==> config.mk <==
export PLATFORM = ihp-sg13g2
export DESIGN_NAME = mod4_dir_decoder
export DESIGN_NICKNAME = d
export VERILOG_FILES = /design/src/rtl/mod4_dir_decoder.sv
export SDC_FILE = /design/constraint.sdc
export NUM_CORES = 1
export LEC_CHECK = 0
export BUFFER_PORTS_ARGS = -buffer_cell sg13g2_buf_2
export CORE_ASPECT_RATIO = 2
export CORE_MARGIN = 25
export CORE_UTILIZATION = 40
export DETAILED_ROUTE_END_ITERATION = 12
export SLEW_MARGIN = 20
export SYNTH_ARGS = -nofsm -noshare
export SYNTH_HDL_FRONTEND = slang
export SYNTH_SLANG_ARGS = --single-unit
==> constraint.sdc <==
create_clock -name clk -period 1.6 [get_ports clk]
set_input_delay 0 -clock clk [delete_from_list [all_inputs] [get_ports clk]]
set_output_delay 0 -clock clk [all_outputs]
set_load 0.005 [all_outputs]
==> src/rtl/mod4_dir_decoder.sv <==
// mod4_dir_decoder: recovers the direction bit of a 2-bit reversible mod-4
// counter from successive samples of its state. A sample is taken on every
// debounced release of a push-button. The decoder also keeps a signed step
// position and a sticky flag for illegal (two-step) jumps.
// Optional feature macro: STEP_HIST_EN adds a 4-bit history of decoded
// direction bits on output hist (newest in hist[0]).
module mod4_dir_decoder #(
  parameter int DEB_CYCLES = 1_000_000,
  parameter int POS_W      = 8
) (
  input  logic                    clk,
  input  logic                    rst,
  input  logic [1:0]              y_in,
  input  logic                    btn_sample,
  output logic                    x_out,
  output logic                    valid,
  output logic                    stall,
  output logic                    err,
  output logic signed [POS_W-1:0] pos,
  output logic [1:0]              cur_state,
  output logic                    sample_pulse
`ifdef STEP_HIST_EN
  ,
  output logic [3:0]              hist
`endif
);

  localparam int               CNT_W    = $clog2(DEB_CYCLES);
  localparam logic [CNT_W-1:0] DEB_LAST = CNT_W'(DEB_CYCLES - 1);
  localparam logic [CNT_W-1:0] CNT_ONE  = CNT_W'(1);
  localparam logic [POS_W-1:0] POS_ONE  = POS_W'(1);

  typedef enum logic {
    EMPTY,
    TRACK
  } state_t;

  state_t state_q, state_d;

  logic [1:0]       y_meta, y_sync;
  logic             btn_meta, btn_sync;
  logic             btn_deb;
  logic [CNT_W-1:0] deb_cnt;
  logic             fall;

  logic                    x_d, valid_d, stall_d, err_d, pulse_d;
  logic signed [POS_W-1:0] pos_d;
  logic [1:0]              cur_d;
  logic [1:0]              step;
`ifdef STEP_HIST_EN
  logic [3:0]              hist_d;
`endif

  // Two-flop synchronizers for the asynchronous counter state and button
  always_ff @(posedge clk) begin
    if (rst) begin
      y_meta   <= 2'b00;
      y_sync   <= 2'b00;
      btn_meta <= 1'b0;
      btn_sync <= 1'b0;
    end else begin
      y_meta   <= y_in;
      y_sync   <= y_meta;
      btn_meta <= btn_sample;
      btn_sync <= btn_meta;
    end
  end

  // Debounce: accept a new level only after it has differed long enough;
  // the release (1->0) of the accepted level becomes the one-cycle fall event
  always_ff @(posedge clk) begin
    if (rst) begin
      btn_deb <= 1'b0;
      deb_cnt <= '0;
      fall    <= 1'b0;
    end else begin
      fall <= 1'b0;
      if (btn_sync == btn_deb) begin
        deb_cnt <= '0;
      end else if (deb_cnt == DEB_LAST) begin
        btn_deb <= btn_sync;
        deb_cnt <= '0;
        fall    <= btn_deb;
      end else begin
        deb_cnt <= deb_cnt + CNT_ONE;
      end
    end
  end

  // Next-state and output decode for each accepted sample
  always_comb begin
    state_d = state_q;
    x_d     = x_out;
    valid_d = valid;
    stall_d = stall;
    err_d   = err;
    pos_d   = pos;
    cur_d   = cur_state;
    pulse_d = 1'b0;
    step    = y_sync - cur_state;
`ifdef STEP_HIST_EN
    hist_d  = hist;
`endif
    if (fall) begin
      pulse_d = 1'b1;
      cur_d   = y_sync;
      stall_d = 1'b0;
      case (state_q)
        EMPTY: begin
          state_d = TRACK;
        end
        TRACK: begin
          case (step)
            2'd1: begin
              x_d     = 1'b0;
              pos_d   = pos + POS_ONE;
              valid_d = 1'b1;
`ifdef STEP_HIST_EN
              hist_d  = {hist[2:0], 1'b0};
`endif
            end
            2'd3: begin
              x_d     = 1'b1;
              pos_d   = pos - POS_ONE;
              valid_d = 1'b1;
`ifdef STEP_HIST_EN
              hist_d  = {hist[2:0], 1'b1};
`endif
            end
            2'd0: begin
              stall_d = 1'b1;
            end
            default: begin
              err_d   = 1'b1;
              valid_d = 1'b0;
            end
          endcase
        end
        default: begin
          state_d = EMPTY;
        end
      endcase
    end
  end

  // State and output registers
  always_ff @(posedge clk) begin
    if (rst) begin
      state_q      <= EMPTY;
      x_out        <= 1'b0;
      valid        <= 1'b0;
      stall        <= 1'b0;
      err          <= 1'b0;
      pos          <= '0;
      cur_state    <= 2'b00;
      sample_pulse <= 1'b0;
`ifdef STEP_HIST_EN
      hist         <= 4'b0000;
`endif
    end else begin
      state_q      <= state_d;
      x_out        <= x_d;
      valid        <= valid_d;
      stall        <= stall_d;
      err          <= err_d;
      pos          <= pos_d;
      cur_state    <= cur_d;
      sample_pulse <= pulse_d;
`ifdef STEP_HIST_EN
      hist         <= hist_d;
`endif
    end
  end

endmodule

==> results.toml, run 1 <==
[run_status]
outcome = "finished clean"

[sta]
drv_fanout = 0
fmax_ghz = 0.784
fin_crit_sh = 0.797
clock_skew_ps = 5.07
tightest_slew_ps = 260
fin_crit_ps = 1270
setup_violations = 0
hold_violations = 0
final_max_slew_viol_count = 0
finalSetupTns_ps = 0
relSlewSlack = 0.896
rsz0062_at_grt = "false"

[logic_synthesis]
yosysTopAreaCellShare = 0.556
yosys_warnings = 1
syn_inst = 212
ys_ff_latch = 44
yosysSeqAreaShare = 0.556
synth_top_area_cell = "dfrbpq_1"
yosys-top-cells-area = "dfrbpq_1 56%, nor2_1 5.2%, xnor2_1 5.2%, xor2_1 4.5%, mux2_1 3.7%"
avgSynthCellArea_sq_um = 18.3
synth.distinct_cells = 29
synth_ff_type = "dfrbpq_1"
synth_area_sq_um = 3880

[drt]
wire_per_inst_um = 19.9
wl_metal3_um = 1990
wl_um = 5860
wl_metal4_um = 99
route.detailed.drc = 0
ant_nets = 0
dr.pass1.iters = 4
drt-initial-drc-count = 84
vias_per_cell = 5.18
wl_metal2_um = 3780
num_vias = 1527

[worst_setup_path]
crit_buf_inv = 2
required_ps = 1710
endpoint_kind = "flip-flop"
path_cells = "nand4_1, buf_1, nor2_2, buf_1, nand4_1, xor2_1, nor2_1"
path_delay_family = "simple AND/OR/NAND/NOR gates"
worstSetupPathType = "reg2reg"
slowest_stage = "dfrbpq_1"
cp_slowest_stage_delay_ps = 220
crit_fanout = 6
cp-start-kind = "flip-flop"
arrival_ps = 1390

[global_routing]
antenna_found_initial = 0
grt_pass1_wl_um = 9720
grt_pass1_vias = 1567
grt_use_total = 0.0402
grt_max_degree = 9
gr-total-overflow = 0

[power]
ir_drop_v = 0.00324
finalPower_uw = 2000
powerDensity_nw_per_um2 = 435
p_leak_uw = 0.312
p_sw_uw = 275
p_int_uw = 1720
p_clk_frac = 0.231
p_seq_frac = 0.748
comb_power_share = 0.021
swShare = 0.138

[cts]
h-tree-depth = 3
path_clk_slew_ps = 40
ctsRootBufferMaster = "buf_4"
cts_buffers = 9
cts_resized = 0
cts_max_path_buffers = 2
postCtsHoldBufs = 4
clk_latency_ps = 240
clock-sinks = 44
cts_setup_buffers = 0
cts_tree = "built"

[floorplan]
die_y_um = 189
die_w_um = 120
start_util = 0.412
dieArea_sq_um = 22600
rows = 36
tap_cells = 0
core_sq_um = 9410
top_level_ports = 20

[layout]
antennaDiodeCount = 0
drive_above_1_share = 0.112
area_delta_synth_final_pct = 18.5
nets = 298
final_cell_mix = "44 x dfrbpq_1, 44 x tiehi, 28 x nor2_1"

[worst_hold_path]
hold_path_class = "reg2reg"

[place]
gp_congestion = 0.509
port_buffers = 19
hpwl_um = 4510

[job]
cap_violations = 0
[per-stage QoR]
stage	utilization	area [sq um]	setup WS, ps	hold WS, ps	std cells
6_report	0.488	4590	325	260	295
5_1_grt	0.488	4590	197	264	295
4_1_cts	0.488	4590	323	261	295
3_5_place_dp	0.465	4380	339	155	278
3_3_place_gp	0.465	4380	341	153	278
2_1_floorplan	-	4190	402	90.1	255
[synthesized netlist by cell type, types with 2 or more instances]
cell type  instances
dfrbpq_1          44
nor2_1            28
nand2_1           14
xnor2_1           14
a21oi_1           12
xor2_1            12
nor2b_1           10
inv_1              9
nand3_1            9
mux2_1             8
o21ai_1            7
or3_1              7
buf_1              6
nand4_1            6
nor4_1             6
or2_1              3
and2_1             2
nand2b_1           2
nor3_1             2
or4_1              2
[layer usage]
| metal | vias to the layer above | share of wire | track usage |
|---|---|---|---|
| Metal1 | 866 | - | - |
| Metal2 | 643 | 0.64 | 0.118 |
| Metal3 | 18 | 0.34 | 0.0499 |
| Metal4 | 0 | 0.017 | 0 |
| Metal5 | - | 0 | 0 |
[worst register-to-register path, stage by stage (launching register included)]
cell	delay, ps
dfrbpq_1	220
nand4_1	160
buf_1	150
nor2_2	110
buf_1	160
nand4_1	170
xor2_1	130
nor2_1	50
[cells by family after synthesis]
family	share of synthesized area
buf+inv	0.0299
compound gates	0.0473
xor+xnor	0.0973
simple gates	0.225
other cells	0.00187
flops	0.556
mux	0.0426
[worst paths after layout]
path | startpoint | endpoint | slack [ps] | cells after the start
max reg2reg | deb_cnt[1]$_SDFF_PP0_ | deb_cnt[18]$_SDFF_PP0_ | 330 | 7
max | deb_cnt[1]$_SDFF_PP0_ | deb_cnt[18]$_SDFF_PP0_ | 330 | 7
min reg2reg | y_meta[0]$_SDFF_PP0_ | y_sync[0]$_SDFF_PP0_ | 260 | 1
min | y_meta[0]$_SDFF_PP0_ | y_sync[0]$_SDFF_PP0_ | 260 | 1
[area by class of cell]
class	count	area (sq um)
fillers	573	4810
flip-flops and latches	44	2160
multi-input cells	151	1600
tie cells	44	319
repair buffers	34	319
clock buffers	9	131
inverters	9	49.0
clock inverters	4	21.8
[registers in the layout, summed over array words and instances (netlist names), 2 cells and up]
name,cells
pos,8
y_meta,2
deb_cnt,20
y_sync,2
cur_state,2
[power by group through the flow]
stage	clock, uW	sequential (uW)	combinational (uW)
final	462	1490	41.6
after global placement	0	1510	34.8
after global routing	527	1490	47.9
after detailed placement	0	1510	34.8
after floorplan	0	1510	27.8
after CTS	478	1490	40.7
Power figures use the tool's default switching activity.
==> inputs of run 2 (changes only) <==
==> constraint.sdc (replaced) <==
create_clock -name clk -period 1 [get_ports clk]
set_input_delay 0 -clock clk [delete_from_list [all_inputs] [get_ports clk]]
set_output_delay 0 -clock clk [all_outputs]
set_load 0.005 [all_outputs]
==> results.toml, run 2 (synthesis results as in run 1) <==
[cts]
cts_tree = "built"
cts_buffers = 9
cts_max_path_buffers = 2
clk_latency_ps = 240
h-tree-depth = 3
path_clk_slew_ps = 50
ctsRootBufferMaster = "buf_4"
clock-sinks = 44

[layout]
largest_reg_flops = 20
final_core_util = 0.564
final_cell_mix = "55 x buf_1, 44 x tiehi, 35 x dfrbpq_1"
top_regs = "deb_cnt (20), pos (8)"
area_delta_synth_final_pct = 36.9
layout_commonest_cell = "buf_1"
regMostFlops = "deb_cnt"
drive_above_1_share = 0.239
nFillCells = 538
nets = 355
antennaDiodeCount = 0

[global_routing]
grt_pass1_vias = 1672
grt_max_degree = 9
gr-total-overflow = 0
grt_pass1_wl_um = 10600
grt_use_total = 0.0439
antenna_found_initial = 0

[drt]
wl_metal3_um = 2120
wl_metal2_um = 4520
wire_per_inst_um = 19.1
wl_um = 6780
num_vias = 1737
vias_per_cell = 4.89
dr.pass1.iters = 4
ant_nets = 0
wl_metal4_um = 143
drt-initial-drc-count = 127
route.detailed.drc = 0

[sta]
fin_ws_ps = -126
relSlewSlack = 0.922
fmax_ghz = 0.888
fin_crit_sh = 1.13
clock_skew_ps = 6.90
tightest_slew_ps = 196
drv_fanout = 0
final_max_slew_viol_count = 0
setup_violations = 27
fin_crit_ps = 1130
hold_violations = 0
rsz0062_at_grt = "true"

[floorplan]
top_level_ports = 20
core_sq_um = 9410
die_w_um = 120
dieArea_sq_um = 22600
start_util = 0.412
die_y_um = 189
tap_cells = 0
rows = 36

[worst_setup_path]
path_cells = "xor2_1, mux2_2, mux2_1, or3_1, a21oi_1"
slowest_stage = "mux2_2"
endpoint_kind = "flip-flop"
arrival_ps = 1230
cp-start-kind = "flip-flop"
crit_buf_inv = 0
required_ps = 1110
worstSetupPathType = "reg2reg"
crit_fanout = 6
path_delay_family = "multiplexers"
cp_slowest_stage_delay_ps = 280

[place]
port_buffers = 19
gp_congestion = 0.493
hpwl_um = 4950

[job]
cap_violations = 0

[worst_hold_path]
hold_path_class = "in2reg"

[power]
powerDensity_nw_per_um2 = 613
p_leak_uw = 0.278
ir_drop_v = 0.00451
finalPower_uw = 3250

[run_status]
violations = "negative setup slack"
outcome = "finished with violations"
-- run 2: final cells by class --
cell class              count  area (sq um)  share of cell area
multi-input cells         151          1720               0.324
flip-flops and latches     44          2170               0.409
repair buffers             91           873               0.164
clock buffers              12           152              0.0287
inverters                   9          49.0             0.00923
clock inverters             4          21.8             0.00410
tie cells                  44           319              0.0602
-- run 2: metal layers --
layer   part of all wire  track usage  vias up
Metal1                 -            -      988
Metal3              0.31       0.0512       34
Metal4             0.021            0        0
Metal5                 0            0        -
Metal2              0.67        0.133      715
-- run 2: metrics by stage --
stage	hold slack [ps]	setup WS (ps)	setup TNS (ps)	instances	area (sq um)
after detailed placement	156	-117	-1990	326	4780
after global placement	153	-81.0	-1600	326	4780
after floorplan	90.1	-175	-3080	255	4220
after CTS	6.53	-110	-2260	351	5150
final	20.6	-126	-2160	355	5310
after global routing	17.5	-192	-4510	355	5310
-- run 2: power by group --
| group | switching (uW) | internal [uW] |
|---|---|---|
| sequential | 3.40 | 2390 |
| combinational | 48.5 | 39.8 |
| clock | 397 | 376 |
-- run 2: worst paths after layout --
kind	end	from	cells past startpoint	slack, ps
setup reg to reg	pos[4]$_SDFFE_PP0P_	y_sync[1]$_SDFF_PP0_	5	-130
hold / removal	deb_cnt[5]$_SDFF_PP0_	rst	3	20
setup / recovery	pos[4]$_SDFFE_PP0P_	y_sync[1]$_SDFF_PP0_	5	-130
hold reg to reg	y_sync[0]$_SDFF_PP0_	y_meta[0]$_SDFF_PP0_	1	260
-- run 2: worst register-to-register path: stages, from the launching register on --
cell and delay (ps):
dfrbpq_2 190, xor2_1 150, mux2_2 280, mux2_1 170
or3_1 140, a21oi_1 70
-- run 2: repair_timing --
| action | in CTS | in global routing |
|---|---|---|
| endpoints found under the setup margin | 30 | 32 |
| hold buffers | 4 | 0 |
| setup buffers | 5 | 4 |
| pin swaps | 12 | 5 |
| resized for setup | 24 | 19 |
| gates cloned | 0 | 0 |
| hold endpoints to repair | 8 | 0 |
==> inputs of run 3 (changes only) <==
--- a/config.mk
+++ b/config.mk
@@ -6,7 +6,7 @@
 export NUM_CORES = 1
 export LEC_CHECK = 0
 export BUFFER_PORTS_ARGS = -buffer_cell sg13g2_buf_2
-export CORE_ASPECT_RATIO = 2
+export CORE_ASPECT_RATIO = 0.75
 export CORE_MARGIN = 25
 export CORE_UTILIZATION = 40
 export DETAILED_ROUTE_END_ITERATION = 12
==> results.toml, run 3 (synthesis results as in run 1) <==
[run_status]
outcome = "finished with violations"
violations = "negative setup slack"

[power]
ir_drop_v = 0.00697
powerDensity_nw_per_um2 = 618
comb_power_share = 0.025
p_sw_uw = 444
p_clk_frac = 0.238
p_int_uw = 2800
swShare = 0.137
p_seq_frac = 0.737
p_leak_uw = 0.281
finalPower_uw = 3240

[global_routing]
gr-total-overflow = 0
antenna_found_initial = 0
grt_pass1_vias = 1796
grt_use_total = 0.0417
grt_pass1_wl_um = 10200
grt_max_degree = 9

[drt]
num_vias = 1716
drt-initial-drc-count = 97
vias_per_cell = 4.86
wl_um = 6280
dr.pass1.iters = 4
wire_per_inst_um = 17.8
route.detailed.drc = 0
ant_nets = 0

[worst_setup_path]
cp-start-kind = "flip-flop"
endpoint_kind = "flip-flop"
reg2reg_from = "deb_cnt[0]$_SDFF_PP0_"
arrival_ps = 1230
r2r_cells = 7
required_ps = 1110
worstSetupPathType = "reg2reg"
crit_fanout = 3
startpoint = "deb_cnt[0]$_SDFF_PP0_"

[floorplan]
tap_cells = 0
top_level_ports = 20
die_y_um = 135
dieArea_sq_um = 22100
rows = 22
die_w_um = 164
start_util = 0.413
core_sq_um = 9380

[layout]
final_cell_mix = "59 x buf_1, 44 x tiehi, 37 x dfrbpq_1"
regMostFlops = "deb_cnt"
nFillCells = 528
antennaDiodeCount = 0
area_delta_synth_final_pct = 35.3
design_area_sq_um = 5250
top_regs = "deb_cnt (20), pos (8)"
largest_reg_flops = 20
layout_commonest_cell = "buf_1"
nets = 353
final_core_util = 0.559
drive_above_1_share = 0.212

[sta]
fin_crit_ps = 1120
final_max_slew_viol_count = 0
relSlewSlack = 0.920
clock_skew_ps = 5.67
fin_crit_sh = 1.12
rsz0062_at_grt = "true"
whs_ps = 260
drv_fanout = 0
tightest_slew_ps = 199
hold_violations = 0
fmax_ghz = 0.895
fin_ws_ps = -118
setup_violations = 27

[cts]
cts_buffers = 9
path_clk_slew_ps = 50
ctsRootBufferMaster = "buf_4"
clock-sinks = 44
cts_max_path_buffers = 2
cts_tree = "built"
clk_latency_ps = 230
h-tree-depth = 3

[worst_hold_path]
hold_path_class = "reg2reg"
whs_path_depth = 1
hold_path_startpoint = "y_meta[1]$_SDFF_PP0_"

[place]
dpl-instance-area_sq_um = 4830
port_buffers = 19
hpwl_um = 4760
place_ws_ps = -142
gp_congestion = 0.484

[job]
cap_violations = 0
## run 3: cell count changes in the layout (fill, tap and decap cells not counted), sizes merged
cell,previous run,this run
buf,99,97
## run 3: through the flow
| step | std cells | TNS, ps |
|---|---|---|
| 3_3_place_gp | 327 | -1710 |
| 6_report | 353 | -2510 |
| 3_5_place_dp | 327 | -1560 |
| 2_1_floorplan | 255 | -3080 |
| 5_1_grt | 353 | -5100 |
| 4_1_cts | 350 | -1230 |
## run 3: layer usage
metal   up-vias  wire length [um]  global-route usage
Metal5        -                 0                   0
Metal4        0                72                   0
Metal3       17              2660              0.0685
Metal2      714              3550               0.102
Metal1      985                 -                   -
## run 3: power by group through the flow
stage               logic, uW  clock network [uW]  registers [uW]
global route             92.6                 881            2390
detailed placement       66.1                   0            2420
finish                   82.2                 771            2390
CTS                      77.8                 802            2390
floorplan                45.4                   0            2420
global placement         65.2                   0            2420
## run 3: worst paths after layout
check                               to  slack [ps]
setup / recovery  btn_deb$_SDFFE_PP0P_        -120
hold reg to reg   y_sync[1]$_SDFF_PP0_         260
setup reg to reg  btn_deb$_SDFFE_PP0P_        -120
hold / removal    y_sync[1]$_SDFF_PP0_         260
## run 3: repair_timing
action,in CTS,in global routing
gates cloned,0,0
hold buffers,4,0
setup buffers,3,3
pin swaps,15,3
gates resized for setup,22,8
endpoints found under the hold margin,8,0
setup endpoints to repair,28,30
## run 3: layout make-up
cell class,count,area [sq um],area share
clock buffer,12,152,0.0291
clock inverter,4,21.8,0.00415
inverter,9,49.0,0.00934
tie,44,319,0.0609
timing repair buffer,89,809,0.154
multi-input combinational,151,1730,0.329
sequential,44,2170,0.413
## run 3: critical path, cell delays in order, from the launching register on
cell	delay, ps
dfrbpq_2	190
nand4_1	110
buf_4	100
nor3_2	120
nand4_1	140
buf_4	120
mux2_2	140
nor2b_1	80
